The PDK used here is ASAP7 with modified .lib files: the timing, capacitance and power values were changed, while the .lef, .gds and wire RC files are unchanged. All results below are for the modified .lib, and differ from what the original PDK gives.

--- config.mk ---
export PLATFORM = asap7
export DESIGN_NAME = rgb_led_driver_flat
export DESIGN_NICKNAME = d
export VERILOG_FILES = /design/src/rtl/rgb_led_driver_pkg.sv /design/src/rtl/rgb_led_driver_if.sv /design/src/rtl/rgb_led_driver_pwm_gen.sv /design/src/rtl/rgb_led_driver.sv /design/src/flat_wrapper.sv
export SDC_FILE = /design/constraint.sdc
export NUM_CORES = 1
export LEC_CHECK = 0
export BUFFER_PORTS_ARGS = -buffer_cell BUFx3_ASAP7_75t_R
export CORE_MARGIN = 2
export CORE_UTILIZATION = 36
export CORNER = TC
export CTS_CLUSTER_SIZE = 16
export DETAILED_ROUTE_END_ITERATION = 10
export HOLD_SLACK_MARGIN = 8.0
export REMOVE_ABC_BUFFERS = 1
export SLEW_MARGIN = 0
export SYNTH_ARGS = -nofsm -noshare
export SYNTH_HDL_FRONTEND = slang
export SYNTH_HIERARCHICAL = 1
export SYNTH_MINIMUM_KEEP_SIZE = 0
export SYNTH_SLANG_ARGS = --single-unit
export TC_NLDM_LIB_FILES = /design/modified/asap7sc7p5t_AO_RVT_TT_nldm_211120.lib /design/modified/asap7sc7p5t_INVBUF_RVT_TT_nldm_220122.lib /design/modified/asap7sc7p5t_OA_RVT_TT_nldm_211120.lib /design/modified/asap7sc7p5t_SIMPLE_RVT_TT_nldm_211120.lib /design/modified/asap7sc7p5t_SEQ_RVT_TT_nldm_220123.lib
--- constraint.sdc ---
# times in ps, capacitances in fF
create_clock -name clk -period 670 [get_ports clk]
set_input_delay 67 -clock clk [delete_from_list [all_inputs] [get_ports clk]]
set_output_delay 67 -clock clk [all_outputs]
set_load 1 [all_outputs]
--- src/rtl/rgb_led_driver_pkg.sv ---
// Shared types, colour constants and helpers for the RGB LED driver.
package rgb_pkg;

  typedef logic [2:0] color_t;  // {r, g, b}

  localparam color_t COL_OFF = 3'b000;
  localparam color_t COL_R   = 3'b100;
  localparam color_t COL_G   = 3'b010;
  localparam color_t COL_B   = 3'b001;

  typedef enum logic {StOff, StRun} state_t;

  // True for zero or exactly one bit set.
  function automatic logic is_onehot0(color_t c);
    return (c & (c - 3'd1)) == 3'b000;
  endfunction

endpackage

--- src/rtl/rgb_led_driver_if.sv ---
// Colour inputs, run control, duty and LED/status outputs of the RGB LED driver.
interface rgb_led_driver_if #(
  parameter int unsigned PWM_BITS = 8
);
  logic                en;
  logic                red_in;
  logic                green_in;
  logic                blue_in;
  logic [PWM_BITS-1:0] duty;
  logic                led_r;
  logic                led_g;
  logic                led_b;
  logic                valid;
  logic                err;

  modport master (
    output en, red_in, green_in, blue_in, duty,
    input  led_r, led_g, led_b, valid, err
  );

  modport slave (
    input  en, red_in, green_in, blue_in, duty,
    output led_r, led_g, led_b, valid, err
  );
endinterface

--- src/rtl/rgb_led_driver_pwm_gen.sv ---
// PWM period counter with duty latched only at period boundaries (or while idle).
module pwm_gen #(
  parameter int unsigned PWM_BITS = 8
) (
  input  logic                clk,
  input  logic                rst_n,
  input  logic                i_run,
  input  logic [PWM_BITS-1:0] i_duty,
  output logic                o_pwm_on,
  output logic                o_wrap
);

  logic [PWM_BITS-1:0] r_cnt;
  logic [PWM_BITS-1:0] r_cur_duty;

  assign o_wrap   = i_run && (r_cnt == '1);
  assign o_pwm_on = r_cnt < r_cur_duty;

  always_ff @(posedge clk or negedge rst_n) begin
    if (!rst_n) begin
      r_cnt      <= '0;
      r_cur_duty <= '0;
    end else if (!i_run) begin
      // Idle: park at zero so the first running cycle starts a fresh period.
      r_cnt      <= '0;
      r_cur_duty <= i_duty;
    end else begin
      r_cnt <= r_cnt + 1'b1;
      if (o_wrap) r_cur_duty <= i_duty;
    end
  end

endmodule

--- src/rtl/rgb_led_driver.sv ---
// Glitch-filters the comparator colour, holds the accepted colour and drives a PWM RGB LED.
module rgb_led_driver
  import rgb_pkg::*;
#(
  parameter int unsigned PWM_BITS    = 8,
  parameter int unsigned HOLD_CYCLES = 16
) (
  input logic              clk,
  input logic              rst_n,
  rgb_led_driver_if.slave  bus
);

  localparam logic [15:0] StabMax = 16'(HOLD_CYCLES - 1);

  color_t      r_smp;
  color_t      r_cand;
  color_t      r_pend;
  color_t      r_cur_color;
  logic [15:0] r_stab_cnt;
  logic        r_valid;
  logic        r_err;
  state_t      r_state;
  logic [2:0]  r_led;

  color_t w_in;
  logic   w_same;
  logic   w_stable;
  logic   w_accept;
  logic   w_run;
  logic   w_wrap;
  logic   w_pwm_on;

  assign w_in     = {bus.red_in, bus.green_in, bus.blue_in};
  assign w_same   = (r_smp == r_cand);
  // Requiring the sample to still match keeps a glitch of exactly HOLD_CYCLES samples out.
  assign w_stable = w_same && (r_stab_cnt == StabMax);
  assign w_accept = w_stable && is_onehot0(r_cand) && (r_cand != r_pend);
  assign w_run    = (r_state == StRun) && bus.en;

  always_ff @(posedge clk or negedge rst_n) begin
    if (!rst_n) begin
      r_smp      <= COL_OFF;
      r_cand     <= COL_OFF;
      r_pend     <= COL_OFF;
      r_stab_cnt <= '0;
      r_valid    <= 1'b0;
      r_err      <= 1'b0;
    end else begin
      r_smp   <= w_in;
      r_valid <= w_accept;
      if (!w_same) begin
        r_cand     <= r_smp;
        r_stab_cnt <= '0;
        r_err      <= 1'b0;
      end else begin
        if (r_stab_cnt != StabMax) r_stab_cnt <= r_stab_cnt + 16'd1;
        if (w_stable && !is_onehot0(r_cand)) r_err <= 1'b1;
      end
      if (w_accept) r_pend <= r_cand;
    end
  end

  pwm_gen #(
    .PWM_BITS (PWM_BITS)
  ) u_pwm_gen (
    .clk      (clk),
    .rst_n    (rst_n),
    .i_run    (w_run),
    .i_duty   (bus.duty),
    .o_pwm_on (w_pwm_on),
    .o_wrap   (w_wrap)
  );

  always_ff @(posedge clk or negedge rst_n) begin
    if (!rst_n) begin
      r_state     <= StOff;
      r_cur_color <= COL_OFF;
      r_led       <= 3'b000;
    end else begin
      case (r_state)
        StOff: begin
          r_cur_color <= r_pend;
          r_led       <= 3'b000;
          if (bus.en) r_state <= StRun;
        end
        StRun: begin
          if (!bus.en) begin
            r_state     <= StOff;
            r_cur_color <= r_pend;
            r_led       <= 3'b000;
          end else begin
            if (w_wrap) r_cur_color <= r_pend;
            r_led <= r_cur_color & {3{w_pwm_on}};
          end
        end
        default: r_state <= StOff;
      endcase
    end
  end

  assign bus.led_r = r_led[2];
  assign bus.led_g = r_led[1];
  assign bus.led_b = r_led[0];
  assign bus.valid = r_valid;
  assign bus.err   = r_err;

endmodule

--- src/flat_wrapper.sv ---
// flat-port wrapper written by rule: the top's interface ports become plain ports
module rgb_led_driver_flat import rgb_pkg::*;
#(
  parameter int unsigned PWM_BITS    = 8,
  parameter int unsigned HOLD_CYCLES = 16
)
  (clk, rst_n, bus_en, bus_red_in, bus_green_in, bus_blue_in, bus_duty, bus_led_r, bus_led_g, bus_led_b, bus_valid, bus_err);
  rgb_led_driver_if #(.PWM_BITS(PWM_BITS)) bus_i ();
  input logic clk;
  input logic rst_n;
  input wire logic [$bits(bus_i.en)-1:0] bus_en;
  input wire logic [$bits(bus_i.red_in)-1:0] bus_red_in;
  input wire logic [$bits(bus_i.green_in)-1:0] bus_green_in;
  input wire logic [$bits(bus_i.blue_in)-1:0] bus_blue_in;
  input wire logic [$bits(bus_i.duty)-1:0] bus_duty;
  output wire logic [$bits(bus_i.led_r)-1:0] bus_led_r;
  output wire logic [$bits(bus_i.led_g)-1:0] bus_led_g;
  output wire logic [$bits(bus_i.led_b)-1:0] bus_led_b;
  output wire logic [$bits(bus_i.valid)-1:0] bus_valid;
  output wire logic [$bits(bus_i.err)-1:0] bus_err;
  assign bus_i.en = bus_en;
  assign bus_i.red_in = bus_red_in;
  assign bus_i.green_in = bus_green_in;
  assign bus_i.blue_in = bus_blue_in;
  assign bus_i.duty = bus_duty;
  assign bus_led_r = bus_i.led_r;
  assign bus_led_g = bus_i.led_g;
  assign bus_led_b = bus_i.led_b;
  assign bus_valid = bus_i.valid;
  assign bus_err = bus_i.err;
  rgb_led_driver #(.PWM_BITS(PWM_BITS), .HOLD_CYCLES(HOLD_CYCLES)) u_core (.clk(clk), .rst_n(rst_n), .bus(bus_i));
endmodule
--- asap7_excerpts/config.mk ---
# Excerpt of asap7/config.mk
# A value set with ?= is a default, which the design's own settings replace.
export DONT_USE_CELLS          = *x1p*_ASAP7* *xp*_ASAP7*
export DONT_USE_CELLS          += SDF* ICG*
export IO_PLACER_H             ?= M4
export IO_PLACER_V             ?= M5
export PLACE_DENSITY ?= 0.60
export MIN_ROUTING_LAYER       ?= M2
export MIN_CLK_ROUTING_LAYER   ?= M4
export MAX_ROUTING_LAYER       ?= M7
--- asap7_excerpts/tech.lef ---
# Excerpt of asap7/lef/asap7_tech_1x_201209.lef
LAYER M1
  TYPE ROUTING ;
  DIRECTION VERTICAL ;
  PITCH 0.036 ;
  WIDTH 0.018 ;
END M1
LAYER M2
  TYPE ROUTING ;
  DIRECTION HORIZONTAL ;
  WIDTH 0.018 ;
  PITCH 0.045 0.036 ;
END M2
LAYER M3
  TYPE ROUTING ;
  DIRECTION VERTICAL ;
  PITCH 0.036 ;
  WIDTH 0.018 ;
END M3
LAYER M4
  TYPE ROUTING ;
  DIRECTION HORIZONTAL ;
  PITCH 0.048 ;
  WIDTH 0.024 ;
END M4
LAYER M5
  TYPE ROUTING ;
  DIRECTION VERTICAL ;
  PITCH 0.048 ;
  WIDTH 0.024 ;
END M5
LAYER M6
  TYPE ROUTING ;
  DIRECTION HORIZONTAL ;
  PITCH 0.064 ;
  WIDTH 0.032 ;
END M6
LAYER M7
  TYPE ROUTING ;
  DIRECTION VERTICAL ;
  PITCH 0.064 ;
  WIDTH 0.032 ;
  TYPE ROUTING ;
  DIRECTION VERTICAL ;
END M7
# Excerpt of asap7/lef/asap7sc7p5t_28_R_1x_220121a.lef
SITE asap7sc7p5t
  CLASS CORE ;
  SIZE 0.054 BY 0.270 ;
END asap7sc7p5t
--- asap7_excerpts/setRC.tcl ---
# Excerpt of asap7/setRC.tcl
# kohm/um and fF/um, for estimates until the routed wires are extracted.
set_layer_rc -layer M2 -resistance 4.62311E-02 -capacitance 1.84542E-01
set_layer_rc -layer M3 -resistance 3.63251E-02 -capacitance 1.53955E-01
set_layer_rc -layer M4 -resistance 2.03083E-02 -capacitance 1.89434E-01
set_layer_rc -layer M5 -resistance 1.93005E-02 -capacitance 1.71593E-01
set_layer_rc -layer M6 -resistance 1.18619E-02 -capacitance 1.76146E-01
set_layer_rc -layer M7 -resistance 1.25311E-02 -capacitance 1.47030E-01
set_wire_rc -signal -resistance 3.23151E-02 -capacitance 1.73323E-01
set_wire_rc -clock -resistance 5.13971E-02 -capacitance 1.44549E-01
--- asap7_excerpts/modified/cells.lib ---
/* Modified .lib (not the original ASAP7 values) */
/* An excerpt, not the whole library; the values are the modified ones that the flow read. It holds,
   for a selection of cell families, the type with the most total area after synthesis (run 1). It
   also covers part of the worst setup path after synthesis (run 1). Some of that path's arcs have
   their delay table, with only the index points near the path's slews and loads. Where several
   tables fit an arc's edges, the slowest sets its delay; tables that set no delay on this path are
   left out. Further tables are examples, with their first few index points only. Units and nominal
   conditions, the same in each file, are given once. Everything else is left out. */
/* /design/modified/asap7sc7p5t_AO_RVT_TT_nldm_211120.lib (modified) */
library (asap7sc7p5t_AO_RVT_TT_nldm_211120) {
  delay_model : table_lookup;
  capacitive_load_unit (1,ff);
  leakage_power_unit : "1pW";
  time_unit : "1ps";
  voltage_unit : "1V";
  nom_voltage : 0.7;
  lu_table_template (delay_template_7x7_x1) {
    variable_1 : input_net_transition;
    variable_2 : total_output_net_capacitance;
  }
  cell (AO21x1_ASAP7_75t_R) {
    area : 0.08748;
    leakage_power () {
      value : 99.4931;
    }
    pin (Y) {
      direction : output;
      function : "(A1 * A2) + (B)";
      timing () {
        related_pin : "A1";
        timing_sense : positive_unate;
        timing_type : combinational;
        cell_rise (delay_template_7x7_x1) {
          index_1 ("5, 10");
          index_2 ("0.72, 1.44, 2.88");
          values ( \
            "11.7799, 14.092, 18.2934", \
            "12.5627, 14.8737, 19.0711" \
          );
        }
      }
    }
    pin (A1) {
      direction : input;
      capacitance : 0.4337;
      rise_capacitance : 0.4337;
      fall_capacitance : 0.427034;
    }
    pin (A2) {
      direction : input;
      capacitance : 0.444616;
      rise_capacitance : 0.444616;
      fall_capacitance : 0.444296;
    }
    pin (B) {
      direction : input;
      capacitance : 0.445175;
      rise_capacitance : 0.440318;
      fall_capacitance : 0.445175;
    }
  }
}
/* /design/modified/asap7sc7p5t_INVBUF_RVT_TT_nldm_220122.lib (modified) */
library (asap7sc7p5t_INVBUF_RVT_TT_nldm_211120) {
  lu_table_template (delay_template_7x7_x1) {
    variable_1 : input_net_transition;
    variable_2 : total_output_net_capacitance;
  }
  cell (BUFx2_ASAP7_75t_R) {
    area : 0.0729;
    leakage_power () {
      value : 185.539;
    }
    pin (Y) {
      direction : output;
      function : "A";
      timing () {
        related_pin : "A";
        timing_sense : positive_unate;
        timing_type : combinational;
        cell_rise (delay_template_7x7_x1) {
          index_1 ("5, 10");
          index_2 ("1.44, 2.88");
          values ( \
            "13.0257, 15.576", \
            "14.393, 16.8897" \
          );
        }
      }
    }
    pin (A) {
      direction : input;
      capacitance : 0.416738;
      rise_capacitance : 0.416738;
      fall_capacitance : 0.416699;
    }
  }
  cell (INVx1_ASAP7_75t_R) {
    area : 0.04374;
    leakage_power () {
      value : 54.7399;
    }
    pin (Y) {
      direction : output;
      function : "!A";
      timing () {
        related_pin : "A";
        timing_sense : negative_unate;
        timing_type : combinational;
        cell_rise (delay_template_7x7_x1) {
          index_1 ("5, 10, 20");
          index_2 ("0.72, 1.44, 2.88");
          values ( \
            "8.08137, 11.5143, 18.2233", \
            "10.1783, 13.5906, 20.2561", \
            "13.564, 17.8643, 24.7626" \
          );
        }
      }
    }
    pin (A) {
      direction : input;
      capacitance : 0.477345;
      rise_capacitance : 0.477345;
      fall_capacitance : 0.477128;
    }
  }
}
/* /design/modified/asap7sc7p5t_OA_RVT_TT_nldm_211120.lib (modified) */
library (asap7sc7p5t_OA_RVT_TT_nldm_211120) {
  lu_table_template (delay_template_7x7_x1) {
    variable_1 : input_net_transition;
    variable_2 : total_output_net_capacitance;
  }
  cell (OAI21x1_ASAP7_75t_R) {
    area : 0.11664;
    leakage_power () {
      value : 116.271;
    }
    pin (Y) {
      direction : output;
      function : "(!A1 * !A2) + (!B)";
      timing () {
        related_pin : "A1";
        timing_sense : negative_unate;
        timing_type : combinational;
        cell_rise (delay_template_7x7_x1) {
          index_1 ("5, 10, 20");
          index_2 ("0.72, 1.44");
          values ( \
            "10.5382, 13.445", \
            "12.0856, 15.0215", \
            "15.2951, 18.3835" \
          );
        }
      }
    }
    pin (A1) {
      direction : input;
      capacitance : 0.88992;
      rise_capacitance : 0.88992;
      fall_capacitance : 0.87764;
    }
    pin (A2) {
      direction : input;
      capacitance : 0.761998;
      rise_capacitance : 0.761998;
      fall_capacitance : 0.761938;
    }
    pin (B) {
      direction : input;
      capacitance : 1.00055;
      rise_capacitance : 0.99884;
      fall_capacitance : 1.00055;
    }
  }
}
/* /design/modified/asap7sc7p5t_SIMPLE_RVT_TT_nldm_211120.lib (modified) */
library (asap7sc7p5t_SIMPLE_RVT_TT_nldm_211120) {
  lu_table_template (delay_template_7x7_x1) {
    variable_1 : input_net_transition;
    variable_2 : total_output_net_capacitance;
  }
  power_lut_template (power_template_7x7_x1) {
    variable_1 : input_transition_time;
    variable_2 : total_output_net_capacitance;
  }
  cell (AND2x4_ASAP7_75t_R) {
    area : 0.1458;
    pin (Y) {
      direction : output;
      function : "(A * B)";
      timing () {
        related_pin : "B";
        timing_sense : positive_unate;
        timing_type : combinational;
        cell_rise (delay_template_7x7_x1) {
          index_1 ("5, 10");
          index_2 ("2.88, 5.76");
          values ( \
            "19.2359, 22.9362", \
            "20.7843, 24.4719" \
          );
        }
      }
    }
    pin (A) {
      direction : input;
      capacitance : 0.859169;
      rise_capacitance : 0.859169;
      fall_capacitance : 0.840118;
    }
    pin (B) {
      direction : input;
      capacitance : 0.82859;
      rise_capacitance : 0.827778;
      fall_capacitance : 0.82859;
    }
  }
  cell (AND3x1_ASAP7_75t_R) {
    area : 0.08748;
    leakage_power () {
      value : 138.041;
    }
    pin (Y) {
      direction : output;
      function : "(A * B * C)";
    }
    pin (A) {
      direction : input;
      capacitance : 0.495394;
      rise_capacitance : 0.494846;
      fall_capacitance : 0.495394;
    }
    pin (B) {
      direction : input;
      capacitance : 0.464533;
      rise_capacitance : 0.464533;
      fall_capacitance : 0.454525;
    }
    pin (C) {
      direction : input;
      capacitance : 0.463924;
      rise_capacitance : 0.463924;
      fall_capacitance : 0.452993;
    }
  }
  cell (MAJx2_ASAP7_75t_R) {
    area : 0.13122;
    leakage_power () {
      value : 186.809;
    }
    pin (Y) {
      direction : output;
      function : "(A * B) + (A * C) + (B * C)";
      timing () {
        related_pin : "A";
        timing_sense : positive_unate;
        timing_type : combinational;
        cell_rise (delay_template_7x7_x1) {
          index_1 ("5, 10");
          index_2 ("1.44, 2.88");
          values ( \
            "19.6258, 23.1084", \
            "20.9618, 24.4374" \
          );
        }
      }
    }
    pin (A) {
      direction : input;
      capacitance : 0.591642;
      rise_capacitance : 0.591281;
      fall_capacitance : 0.591642;
    }
    pin (B) {
      direction : input;
      capacitance : 1.11643;
      rise_capacitance : 1.10758;
      fall_capacitance : 1.11643;
    }
    pin (C) {
      direction : input;
      capacitance : 0.94942;
      rise_capacitance : 0.94942;
      fall_capacitance : 0.948596;
    }
  }
  cell (NAND2x1_ASAP7_75t_R) {
    area : 0.08748;
    leakage_power () {
      value : 83.0243;
    }
    pin (Y) {
      direction : output;
      function : "(!A) + (!B)";
      timing () {
        related_pin : "A";
        timing_sense : negative_unate;
        timing_type : combinational;
        cell_rise (delay_template_7x7_x1) {
          index_1 ("5, 10, 20");
          index_2 ("0.72, 1.44, 2.88");
          values ( \
            "12.7638, 16.4098, 23.521", \
            "14.8738, 18.6394, 25.7269", \
            "19.3734, 23.068, 30.2434" \
          );
        }
      }
      internal_power () {
        related_pin : "B";
        rise_power (power_template_7x7_x1) {
          index_1 ("5, 10, 20");
          index_2 ("0.72, 1.44");
          values ( \
            "0.139604, 0.145158", \
            "0.134112, 0.138463", \
            "0.128679, 0.13199" \
          );
        }
      }
    }
    pin (A) {
      direction : input;
      capacitance : 0.762441;
      rise_capacitance : 0.762441;
      fall_capacitance : 0.734558;
    }
    pin (B) {
      direction : input;
      capacitance : 0.762555;
      rise_capacitance : 0.761409;
      fall_capacitance : 0.762555;
    }
  }
  cell (NOR2x1_ASAP7_75t_R) {
    area : 0.08748;
    leakage_power () {
      value : 65.6502;
    }
    pin (Y) {
      direction : output;
      function : "(!A * !B)";
      timing () {
        related_pin : "A";
        timing_sense : negative_unate;
        timing_type : combinational;
        cell_rise (delay_template_7x7_x1) {
          index_1 ("5, 10, 20");
          index_2 ("0.72, 1.44");
          values ( \
            "8.16661, 10.6354", \
            "9.48967, 11.9779", \
            "11.5903, 14.3591" \
          );
        }
      }
    }
    pin (A) {
      direction : input;
      capacitance : 0.951292;
      rise_capacitance : 0.915556;
      fall_capacitance : 0.951292;
    }
    pin (B) {
      direction : input;
      capacitance : 0.966321;
      rise_capacitance : 0.966321;
      fall_capacitance : 0.963974;
    }
  }
  cell (OR3x1_ASAP7_75t_R) {
    area : 0.08748;
    leakage_power () {
      value : 108.665;
    }
    pin (Y) {
      direction : output;
      function : "(A) + (B) + (C)";
      timing () {
        related_pin : "C";
        timing_sense : positive_unate;
        timing_type : combinational;
        cell_fall (delay_template_7x7_x1) {
          index_1 ("20, 40, 80");
          index_2 ("0.72, 1.44, 2.88");
          values ( \
            "25.2416, 28.151, 32.9507", \
            "28.2288, 31.1669, 35.9998", \
            "32.5061, 35.569, 40.5697" \
          );
        }
      }
      internal_power () {
        related_pin : "C";
        rise_power (power_template_7x7_x1) {
          index_1 ("5, 10, 20");
          index_2 ("0.72, 1.44");
          values ( \
            "0.0811427, 0.0845376", \
            "0.0781509, 0.0814828", \
            "0.0750369, 0.0776422" \
          );
        }
      }
    }
    pin (A) {
      direction : input;
      capacitance : 0.490952;
      rise_capacitance : 0.490952;
      fall_capacitance : 0.489212;
    }
    pin (B) {
      direction : input;
      capacitance : 0.459041;
      rise_capacitance : 0.449647;
      fall_capacitance : 0.459041;
    }
    pin (C) {
      direction : input;
      capacitance : 0.459279;
      rise_capacitance : 0.449008;
      fall_capacitance : 0.459279;
    }
  }
  cell (OR4x1_ASAP7_75t_R) {
    area : 0.10206;
    pin (Y) {
      direction : output;
      function : "(A) + (B) + (C) + (D)";
      timing () {
        related_pin : "B";
        timing_sense : positive_unate;
        timing_type : combinational;
        cell_fall (delay_template_7x7_x1) {
          index_1 ("10, 20, 40");
          index_2 ("1.44, 2.88");
          values ( \
            "31.9415, 37.2836", \
            "33.6994, 39.0409", \
            "37.4472, 42.8215" \
          );
        }
      }
    }
    pin (A) {
      direction : input;
      capacitance : 0.494825;
      rise_capacitance : 0.494825;
      fall_capacitance : 0.491773;
    }
    pin (B) {
      direction : input;
      capacitance : 0.45804;
      rise_capacitance : 0.449091;
      fall_capacitance : 0.45804;
    }
    pin (C) {
      direction : input;
      capacitance : 0.454655;
      rise_capacitance : 0.445734;
      fall_capacitance : 0.454655;
    }
    pin (D) {
      direction : input;
      capacitance : 0.470803;
      rise_capacitance : 0.460477;
      fall_capacitance : 0.470803;
    }
  }
  cell (OR5x1_ASAP7_75t_R) {
    area : 0.11664;
    pin (Y) {
      direction : output;
      function : "(A) + (B) + (C) + (D) + (E)";
      timing () {
        related_pin : "B";
        timing_sense : positive_unate;
        timing_type : combinational;
        cell_fall (delay_template_7x7_x1) {
          index_1 ("10, 20, 40, 80");
          index_2 ("2.88, 5.76");
          values ( \
            "43.0341, 52.6591", \
            "44.7629, 54.379", \
            "48.2618, 57.8736", \
            "54.9017, 64.6919" \
          );
        }
      }
    }
    pin (A) {
      direction : input;
      capacitance : 0.428829;
      rise_capacitance : 0.428829;
      fall_capacitance : 0.427697;
    }
    pin (B) {
      direction : input;
      capacitance : 0.389824;
      rise_capacitance : 0.380269;
      fall_capacitance : 0.389824;
    }
    pin (C) {
      direction : input;
      capacitance : 0.388445;
      rise_capacitance : 0.378617;
      fall_capacitance : 0.388445;
    }
    pin (D) {
      direction : input;
      capacitance : 0.388968;
      rise_capacitance : 0.379344;
      fall_capacitance : 0.388968;
    }
    pin (E) {
      direction : input;
      capacitance : 0.419934;
      rise_capacitance : 0.409612;
      fall_capacitance : 0.419934;
    }
  }
  cell (TIEHIx1_ASAP7_75t_R) {
    area : 0.04374;
    leakage_power () {
      value : 0.850528;
    }
    pin (H) {
      direction : output;
      function : "1";
    }
  }
  cell (XOR2x2_ASAP7_75t_R) {
    area : 0.16038;
    leakage_power () {
      value : 215.365;
    }
    pin (Y) {
      direction : output;
      function : "(A * !B) + (!A * B)";
      timing () {
        related_pin : "B";
        timing_sense : negative_unate;
        timing_type : combinational;
        when : "A";
        cell_rise (delay_template_7x7_x1) {
          index_1 ("5, 10, 20, 40");
          index_2 ("1.44, 2.88, 5.76");
          values ( \
            "27.9797, 31.2393, 36.8424", \
            "29.4764, 32.7363, 38.3176", \
            "32.4559, 35.7154, 41.3133", \
            "37.5095, 40.8256, 46.4199" \
          );
        }
      }
    }
    pin (A) {
      direction : input;
      capacitance : 0.911629;
      rise_capacitance : 0.830756;
      fall_capacitance : 0.911629;
    }
    pin (B) {
      direction : input;
      capacitance : 0.962311;
      rise_capacitance : 0.962311;
      fall_capacitance : 0.954694;
    }
  }
}
/* /design/modified/asap7sc7p5t_SEQ_RVT_TT_nldm_220123.lib (modified) */
library (asap7sc7p5t_SEQ_RVT_TT_nldm_220123) {
  lu_table_template (delay_template_7x7) {
    variable_1 : input_net_transition;
    variable_2 : total_output_net_capacitance;
  }
  power_lut_template (passive_power_template_7x1) {
    variable_1 : input_transition_time;
  }
  cell (DFFASRHQNx1_ASAP7_75t_R) {
    area : 0.37908;
    leakage_power () {
      value : 248.157;
    }
    pin (QN) {
      direction : output;
      function : "IQN";
      timing () {
        related_pin : "CLK";
        timing_sense : non_unate;
        timing_type : rising_edge;
        cell_fall (delay_template_7x7) {
          index_1 ("5, 10");
          index_2 ("1.44, 2.88, 5.76");
          values ( \
            "52.901, 61.1667, 73.3872", \
            "54.4707, 62.7403, 74.9608" \
          );
        }
      }
    }
    pin (CLK) {
      direction : input;
      capacitance : 0.476786;
      rise_capacitance : 0.476786;
      fall_capacitance : 0.474929;
      internal_power () {
        when : "(!D * !RESETN * !SETN * !QN)";
        rise_power (passive_power_template_7x1) {
          index_1 ("5, 10");
          values ( \
            "0.285705, 0.282596" \
          );
        }
      }
    }
    pin (D) {
      direction : input;
      capacitance : 0.578529;
      rise_capacitance : 0.578529;
      fall_capacitance : 0.575518;
    }
    pin (RESETN) {
      direction : input;
      capacitance : 0.761984;
      rise_capacitance : 0.761984;
      fall_capacitance : 0.759444;
    }
    pin (SETN) {
      direction : input;
      capacitance : 1.11183;
      rise_capacitance : 1.10956;
      fall_capacitance : 1.11183;
    }
    ff (IQN,IQNN) {
      clear : "!SETN";
      clocked_on : "CLK";
      next_state : "!D";
      preset : "!RESETN";
    }
  }
}
Results with the modified .lib:
# Use of the excerpt's cells after synthesis (run 1)
[synth_cells_by_type]
columns = ["cell", "n", "total_area_um2"]
rows = [
  ["DFFASRHQNx1", 50, 18.954],
  ["NAND2x1", 21, 1.837],
  ["OR3x1", 15, 1.312],
  ["XOR2x2", 8, 1.283],
  ["INVx1", 28, 1.225],
  ["AND3x1", 13, 1.137],
  ["NOR2x1", 12, 1.050],
  ["OAI21x1", 8, 0.933],
  ["AO21x1", 10, 0.875],
  ["OR4x1", 7, 0.714],
  ["BUFx2", 4, 0.292],
  ["OR5x1", 2, 0.233],
  ["AND2x4", 1, 0.146],
  ["MAJx2", 1, 0.131],
  ["TIEHIx1", 2, 0.087],
  ["other types (16)", 50, 5.730],
  ["all cells", 232, 35.940],
]

# Cell delays on the worst setup path before layout (run 1)
# No wires, ideal clock.
[synth_launch]
kind = "flip-flop to flip-flop"
launch_clock_arrival_ps = 0.0
[synth_arcs]
columns = ["cell", "pins", "edge_in_out", "in_slew_ps", "fanout", "load_fF", "arc_delay_ps", "out_arrival_ps"]
rows = [
  ["DFFASRHQNx1", "CLK -> QN", "rise -> fall", 0.0, 5, 2.65, 58.3, 58.3],
  ["OR5x1", "B -> Y", "fall -> fall", 33.2, 6, 3.02, 47.6, 105.8],
  ["OR4x1", "B -> Y", "fall -> fall", 26.4, 4, 2.66, 39.4, 145.2],
  ["OR3x1", "C -> Y", "fall -> fall", 22.2, 2, 1.41, 28.4, 173.6],
  ["XOR2x2", "B -> Y", "fall -> rise", 13.8, 1, 0.83, 29.2, 202.8],
  ["AND2x4", "B -> Y", "rise -> rise", 8.7, 1, 0.58, 17.4, 220.3],
]
[synth_capture]
arrival_time_ps = 220.3
t_required_ps = 653.1
path_slack_ps = 432.9

Results with the modified .lib:
==> run metrics, run 1 <==
outcome complete, no violations; critical-path maximum fanout 17; Die W between 10 and 15 um; Final nets around 310; # hold bufs at CTS 0; leak pwr roughly 0.027 uW; area share of and/or/nand/nor cells after synthesis 0.241; register area about 19 sq um; unrepaired setup endpoints after global routing no; kind of critical path flip-flop to flip-flop; Compound-Gate Fraction of Synth Area 0.126; site row count 36; Post-synth top cells DFFASRHQNx1 (50), INVx1 (28), NAND2x1 (21); antenna-violating nets left 0; CTS tree built; Root Driver BUFx2; Worst-Margin Slew around 140 ps; share of cells above drive strength 1 0.240; Total Wirelength around 550 um; PortBufs 18; Avg Inst Size Synth ~0.15 sq um; first-pass GRT wire length around 930 um; Seq/Total Area, Yosys 0.527; Max Clock Skew between 4 and 5 ps; pwr dens roughly 2900 nW/um^2; # fillers about 500; top-count cell post-synth DFFASRHQNx1; Hold WC Path Type input port to flip-flop; DRT iter0 DRCs 28; post-CTS sizing 0; Critical Path End Type flip-flop; CTS Buf Count 5; setup_tns 0 ps; MaxCap Viol Count 0; worst path arrival time approximately 280 ps; GRT Util Overall 0.0353; Die ar. a little under 200 sq um; post-CTS setup buffers 0; clock-pin slew on the worst setup and hold paths approximately 33 ps; DRC 0; diodes inserted 0; grt total ovfl 0; synth unique cells 31; largest family of logic cells by synthesized area simple AND/OR/NAND/NOR gates; post-detail-place hpwl just under 400 um; Skew-Pair Late Insertion Delay between 40 and 50 ps; final cycle utilization of the critical path 0.385; synthesized cell area around 36 sq um; core area a little under 100 sq um; M4 wire length about 37 um; area of the multi-input gates between 15 and 20 sq um; worst setup margin just over 400 ps; Slew HR 0.569; max frequency between 3 and 4 GHz; ranking of synthesized cells by area DFFASRHQNx1 (53%), NAND2x1 (5.1%), OR3x1 (3.7%); Placed Area 41.1 sq um; Final Cell Area 41.8 sq um; fin. max-slew vios 0; final setup violation count 0; Via density about 6; startpoint types flip-flop; H-tree lvl count 2; area delta synth->final 16.3%; Post-Synthesis Cells about 230; CP Data Required Time a little under 700 ps; M3 wire length ~250 um; xor/xnor share of the synthesized area 0.0491; cell taking the most area after synthesis DFFASRHQNx1; Max VDD drop between 0.9 and 1 mV; FFs w/ async S/R, synth 1.00; maximum root-to-sink buffer count 2; synth warn 34; top cell type's share of synthesized area 0.527; Seq cells post-synth 50; Placer Congestion between 0.5 and 0.6; vias in the first global route between 2000 and 2500; WL M2 between 200 and 250 um; Fin. Hold Viols 0; Die H approximately 14 um; initial core utilization 0.372; via count roughly 2200; pre-CTS setup slack approximately 410 ps; drt first pass iters 4; adder-cell share of the synthesized area 0.00365; main flop type after synthesis DFFASRHQNx1; Overall Power between 100 and 150 uW; CTS Sinks 50; IO Count 19; largest net degree at the start of global routing 51; drt wl/cell about 1.5 um; minimum clock period roughly 260 ps
==> sequential cells by signal (all words and copies together), names as in the netlist, 3 cells and up <==
name / cells
u_core/u_pwm_gen/r_cnt: 8
u_core/r_cand: 3
u_core/r_stab_cnt: 16
u_core/r_smp: 3
u_core/r_pend: 3
u_core/u_pwm_gen/r_cur_duty: 8
u_core/r_cur_color: 3
u_core/r_led: 3
==> area by class of cell <==
class	count	share of cell area
flip-flops and latches	50	0.453
multi-input cells	146	0.361
tie cells	50	0.0523
well taps	72	0.0502
repair buffers	18	0.0377
inverters	28	0.0293
clock buffers	6	0.0136
clock inverters	2	0.00279
==> layout by cell type (no fill, tap or decap) <==
cell type     n
OA211x2       6
AND2x2       10
DFFASRHQNx1  50
AO21x2        1
OR3x1        15
NAND2x1      21
NOR2x1       12
INVx3         1
OA222x2       1
NOR3x1        2
AND5x1        1
XNOR2x2       3
OA21x2        8
AND3x1       13
INVx1        29
OR4x1         7
OAI21x1       8
AOI21x1       2
AND3x2        1
AO21x1       10
XOR2x2        8
OA31x2        1
AND4x1        3
BUFx10        1
OR2x2         6
AOI221x1      1
BUFx2         5
AND2x4        1
AO22x1        2
BUFx3        18
TIEHIx1      50
MAJx2         1
OR5x1         2
==> stage by stage <==
stage          hold WS, ps  instances   util
2_1_floorplan         47.7        274      -
3_5_place_dp          53.4        364  0.426
5_1_grt               11.9        372  0.433
3_3_place_gp          53.2        364  0.426
6_report              17.4        372  0.433
4_1_cts               15.2        372  0.433
==> per-layer routing <==
metal  track usage  part of all wire  up-vias
M4          0.0101             0.068       13
M1               -                 -      858
M3          0.0631              0.46       88
M2          0.0840              0.44     1250
M7               0                 0        -
M6               0                 0        0
M5          0.0170             0.035        0
==> path summary, 6_finish.rpt <==
| kind | start | endpoint | slack (ps) | cells past startpoint |
|---|---|---|---|---|
| min in group asynchronous | rst_n | u_core/u_pwm_gen/r_cur_duty[2] | 33 | 1 |
| max in group asynchronous | rst_n | u_core/r_stab_cnt[3] | 602 | 1 |
| min | bus_red_in | u_core/r_smp[2] | 17 | 1 |
| max | u_core/u_pwm_gen/r_cnt[1] | u_core/u_pwm_gen/r_cur_duty[4] | 412 | 4 |
| max reg2reg | u_core/u_pwm_gen/r_cnt[1] | u_core/u_pwm_gen/r_cur_duty[4] | 412 | 4 |
| min reg2reg | u_core/r_cur_color[2] | u_core/r_led[2] | 51 | 1 |
==> worst max-delay path, cell delays in order (launching register included) <==
cell	delay, ps
DFFASRHQNx1	69
OR5x1	57
OAI21x1	73
NAND2x1	27
OAI21x1	13
==> where the power goes <==
group | internal (uW) | leakage, uW | switching [uW]
clock | 14.3 | 0.000991 | 26.9
combinational | 5.59 | 0.0196 | 8.59
sequential | 61.9 | 0.00660 | 2.45
==> logic make-up (layout without fill, tap and decap cells) <==
group	after synthesis	count (layout)
AND/OR/NAND/NOR	94	94
flip-flops	50	50
AO/OA/AOI/OAI	40	40
buffers and inverters	34	54
XOR/XNOR	11	11
other	2	50
adder cells (fa/ha/maj)	1	1
(Power assumes the default switching activity.)
==> run 2, diff against run 1 <==
- clock period: 670 -> 220 ps (I/O delays scaled with it)
Results with the modified .lib:
==> run 2 against run 1 <==
Compared with the run above: setup slack got worse by 420 ps; largest power group unchanged; critical path type unchanged; utilization rose by 7.8 points; the run now ends with setup timing unresolved; first-iteration DRC count rose by 86%; final cell count rose by 23%; register-to-register slack got worse by 420 ps; total power rose to 3.4 times the previous value; count of clock-buffer cells in the layout rose by 1; sequential power rose to 3.0 times the previous value; highest routed layer unchanged; via count rose by 16%; design area rose by 18%.
==> run metrics, run 2 (synthesized netlist as in run 1, its figures left out) <==
R2R Setup Slk -8 ps; sequential fraction of design power 0.474; MaxCap Viol Count 0; Die W about 14 um; CTS Buf Count 5; Placed Area 44.4 sq um; fin. max-slew vios 0; Switching Fraction 0.310; PortBufs 18; Critical Path End Type flip-flop; top layer in use M5; Final Cell Area just under 50 sq um; startpoint types flip-flop; DRC 0; Placer Congestion 0.547; Total Wirelength between 600 and 700 um; Worst-Margin Slew around 170 ps; M3 wire length between 300 and 400 um; RR Endpoint u_core/r_stab_cnt[12]; first-pass GRT wire length between 1 and 1.5 mm; leak pwr between 0.04 and 0.05 uW; diodes inserted 0; initial core utilization 0.372; Hold Crit Depth 5; Via density 5.60; IO Count 19; drt first pass iters 4; RR Startpoint u_core/r_stab_cnt[4]; clock-pin slew on the worst setup and hold paths between 30 and 40 ps; antenna-violating nets left 0; Comb pwr share 0.158; critical-path maximum fanout 4; most frequent cells in the layout BUFx3 (62), DFFASRHQNx1 (50), TIEHIx1 (50); Die ar. about 200 sq um; minimum clock period roughly 230 ps; reg2reg path depth 5; Final nets 398; failing checks setup timing; area delta synth->final 37.2%; M4 wire length approximately 37 um; Max Clock Skew 4.72 ps; worst path arrival time about 260 ps; most common cell after layout, fill and taps aside BUFx3; final setup violation count 7; pwr dens between 8000 and 9000 nW/um^2; Int Pwr 283 uW; Clock power frac 0.368; unrepaired setup endpoints after global routing yes; final cycle utilization of the critical path 1.04; Largest register FFs 16; site row count 36; max frequency approximately 4.4 GHz; Hold WC Path Type input port to flip-flop; startpoint of the worst hold path bus_red_in; WL M2 about 260 um; DRT iter0 DRCs 52; grt total ovfl 0; share of cells above drive strength 1 0.416; drt wl/cell 1.39 um; Net Switching between 100 and 150 uW; CTS Sinks 50; worst setup margin -8.34 ps; Slew HR 0.457; Skew-Pair Late Insertion Delay ~43 ps; H-tree lvl count 2; core area between 90 and 100 sq um; vias in the first global route around 2400; Die H about 14 um; GRT Util Overall 0.0413; CP Data Required Time 247 ps; Worst Hold Path EP u_core/r_smp[2]; Fin. Hold Viols 0; biggest regs u_core/r_stab_cnt x16, u_core/u_pwm_gen/r_cnt x8, u_core/u_pwm_gen/r_cur_duty x8; setup_tns -24.5 ps; maximum root-to-sink buffer count 2; CTS tree built; Biggest register u_core/r_stab_cnt; outcome complete, but fails checks; post-detail-place hpwl 458 um; largest net degree at the start of global routing 51; Max VDD drop ~2.5 mV; Root Driver BUFx2; kind of critical path flip-flop to flip-flop; via count roughly 2600; final core utilization 0.511; pre-CTS setup slack -9.77 ps
## run 2: cell types whose count changed in the layout (fill, tap and decap cells not counted), moves of 3 or more
cell and change:
AND2x2 -3, AND2x4 +3, BUFx2 +41, BUFx3 +44
## run 2: power groups by stage
stage / registers (uW) / clock network, uW / logic [uW]
finish: 194 / 151 / 65.0
CTS: 194 / 154 / 63.0
detailed placement: 201 / 0 / 50.7
global placement: 201 / 0 / 50.1
global route: 195 / 161 / 69.2
floorplan: 201 / 0 / 30.1
## run 2: worst max path at each step
stage                               from                             end  slack, ps  cells after the start
2_1_floorplan  u_core/u_pwm_gen/r_cnt[4]  u_core/u_pwm_gen/r_cur_duty[4]        -18                      4
3_3_place_gp        u_core/r_stab_cnt[4]           u_core/r_stab_cnt[12]         -7                      5
3_5_place_dp        u_core/r_stab_cnt[3]           u_core/r_stab_cnt[12]        -10                      5
4_1_cts             u_core/r_stab_cnt[4]           u_core/r_stab_cnt[12]         -8                      5
5_1_grt             u_core/r_stab_cnt[4]           u_core/r_stab_cnt[12]        -15                      5
6_report            u_core/r_stab_cnt[4]           u_core/r_stab_cnt[12]         -8                      5
## run 2: critical path: stages, from the launching register on
cell	delay, ps
DFFASRHQNx1	59
OR5x1	48
OR4x1	37
OR3x1	27
NAND2x1	13
AND3x2	29
## run 2: final cells by class
class	instances	area [sq um]
clock buffers	7	0.773
clock inverters	1	0.321
fillers	497	47.3
inverters	28	1.22
multi-input cells	146	15.3
flip-flops and latches	50	19.0
well taps	72	2.10
tie cells	50	2.19
repair buffers	103	8.41
## run 2: per-stage QoR
stage | power [uW] | cells | hold slack (ps)
after floorplan | 231 | 274 | 2.74
after global placement | 251 | 401 | 23.6
after detailed placement | 252 | 401 | 23.5
after CTS | 411 | 454 | 16.1
after global routing | 425 | 457 | 15.8
final | 410 | 457 | 18.3
## run 2: layer usage
metal  vias up  GRT usage
M7           -          0
M6           0          0
M5           0     0.0168
M4          14    0.00990
M3          97     0.0799
M2        1421     0.0951
M1        1028          -
## run 2: repair_timing
item,CTS,global route
setup buffers,5,3
hold buffers,41,0
endpoints found under the setup margin,11,18
pin swaps,13,7
gates resized for setup,1,4
hold endpoints to repair,62,0
==> run 3, diff against run 2 <==
--- a/config.mk
+++ b/config.mk
@@ -14,2 +14,3 @@
 export HOLD_SLACK_MARGIN = 8.0
+export MAX_ROUTING_LAYER = M5
 export REMOVE_ABC_BUFFERS = 1
==> constraint.sdc (replaced) <==
# times in ps, capacitances in fF
create_clock -name clk -period 220 [get_ports clk]
set_input_delay 44 -clock clk [delete_from_list [all_inputs] [get_ports clk]]
set_output_delay 44 -clock clk [all_outputs]
set_load 1 [all_outputs]
Results with the modified .lib:
==> run 3 against run 2 <==
Compared with the run above: the flow still finishes with violations (setup timing); combinational power is 14% lower; sequential share of layout area up 1.8 points; wire length fell by 5.5%; largest cell class unchanged; largest power group unchanged.
==> run metrics, run 3 (synthesized netlist as in run 1, its figures left out) <==
outcome complete, but fails checks; failing checks setup timing; kind of critical path flip-flop to flip-flop; diodes inserted 0; # fillers between 500 and 600; clock-pin slew on the worst setup and hold paths around 37 ps; reg2reg path depth 5; biggest regs u_core/r_stab_cnt x16, u_core/u_pwm_gen/r_cnt x8, u_core/u_pwm_gen/r_cur_duty x8; MaxCap Viol Count 0; Total Wirelength between 500 and 600 um; core area around 97 sq um; startpoint types flip-flop; Root Driver BUFx2; worst path arrival time roughly 250 ps; Switching Fraction 0.336; leak pwr ~0.04 uW; first-pass GRT wire length approximately 1.0 mm; Worst-Margin Slew between 100 and 150 ps; share of cells above drive strength 1 0.372; hold_ws approximately 9.3 ps; max frequency roughly 4.4 GHz; final core utilization 0.488; DRT iter0 DRCs 39; Most Used Layer, Global Route M2; Max VDD drop 3.08 mV; maximum root-to-sink buffer count 2; Placer Congestion 0.608; Via density 5.69; largest net degree at the start of global routing 51; Max Clock Skew 4.88 ps; final setup violation count 5; post-detail-place hpwl approximately 450 um; CTS Sinks 50; Die ar. about 200 sq um; Critical Path End Type flip-flop; M4 usage 0.00950; critical-path maximum fanout 4; drt first pass iters 3; IO Count 19; Int Pwr between 200 and 250 uW; M3 Use GR 0.0742; Final nets between 300 and 400; CP Data Required Time 246 ps; Die H roughly 14 um; area delta synth->final 31.0%; Hold WC Path Type input port to asynchronous set/reset pin; pwr dens 7810 nW/um^2; CTS Buf Count 5; Largest register FFs 16; Die W between 10 and 15 um; via count between 2000 and 2500; minimum clock period about 230 ps; most common cell after layout, fill and taps aside BUFx3; site row count 36; Comb pwr share 0.152; most frequent cells in the layout BUFx3 (63), DFFASRHQNx1 (50), TIEHIx1 (50); vias in the first global route 2337; final cycle utilization of the critical path 1.03; antenna-violating nets left 0; Net Switching 124 uW; initial core utilization 0.372; Skew-Pair Late Insertion Delay 42 ps; unrepaired setup endpoints after global routing yes; fin. max-slew vios 0; drt wl/cell approximately 1.4 um; GR Layer Usage M2 0.0867; sequential fraction of design power 0.528; DRC 0; Clock power frac 0.320; GRT Util Overall 0.0500; worst setup margin -5.56 ps; PortBufs 18; Fin. Hold Viols 0; Slew HR 0.618; H-tree lvl count 2; Biggest register u_core/r_stab_cnt; CTS tree built; grt total ovfl 0
==> run 3: critical path, cell delays in order (launching register included) <==
cell	delay [ps]
DFFASRHQNx1	58
OR5x1	46
OR4x1	38
OR3x1	27
NAND2x1	13
AND3x2	29
==> run 3: worst paths after layout <==
kind | start | endpoint | slack, ps
worst min register to register | u_core/r_smp[1] | u_core/r_cand[1] | 46
worst min-delay path | rst_n | u_core/u_pwm_gen/r_cur_duty[2] | 9
min in group clk | bus_duty[4] | u_core/u_pwm_gen/r_cur_duty[4] | 15
worst max register to register | u_core/r_stab_cnt[4] | u_core/r_stab_cnt[12] | -6
worst max-delay path | u_core/r_stab_cnt[4] | u_core/r_stab_cnt[12] | -6
max in group asynchronous | rst_n | u_core/r_stab_cnt[14] | 175
==> run 3: power by group through the flow <==
stage          combinational [uW]  sequential (uW)  clock (uW)
2_1_floorplan                30.1              201           0
3_3_place_gp                 50.1              201           0
3_5_place_dp                 50.6              201           0
4_1_cts                      55.1              194         122
5_1_grt                      59.8              195         128
6_report                     56.1              194         118
==> run 3: layout make-up <==
cell class	instances	area [sq um]	share of cell area
tap	72	2.10	0.0446
inverter	28	1.22	0.0260
sequential	50	19.0	0.402
clock inverter	3	0.437	0.00929
clock buffer	5	0.365	0.00774
tie	50	2.19	0.0464
multi-input combinational	146	15.2	0.323
timing repair buffer	78	6.60	0.140
==> run 3: metal layers <==
metal / part of all wire / wire length (um) / vias to the layer above
M1: - / - / 978
M2: 0.43 / 256 / 1385
M3: 0.47 / 281 / 81
M4: 0.055 / 33 / 12
M5: 0.045 / 27 / 0
M6: 0 / 0 / 0
M7: 0 / 0 / -
==> run 3: per-stage QoR <==
stage	setup TNS [ps]	cell area [sq um]	total power, uW	setup slack [ps]	std cells
global placement	-14.3	44.4	251	-6.28	401
CTS	-10.0	46.7	371	-3.44	429
detailed placement	-18.5	44.4	252	-8.69	401
floorplan	-94.4	37.5	231	-18.1	274
global route	-56.7	47.1	382	-9.08	432
finish	-11.6	47.1	368	-5.56	432
==> run 3: what timing repair did <==
item	4_1_cts	5_1_grt
gates resized for setup	1	2
pin swaps	9	8
hold endpoints to repair	11	0
hold buffers	15	0
setup buffers	5	3
endpoints found under the setup margin	11	16
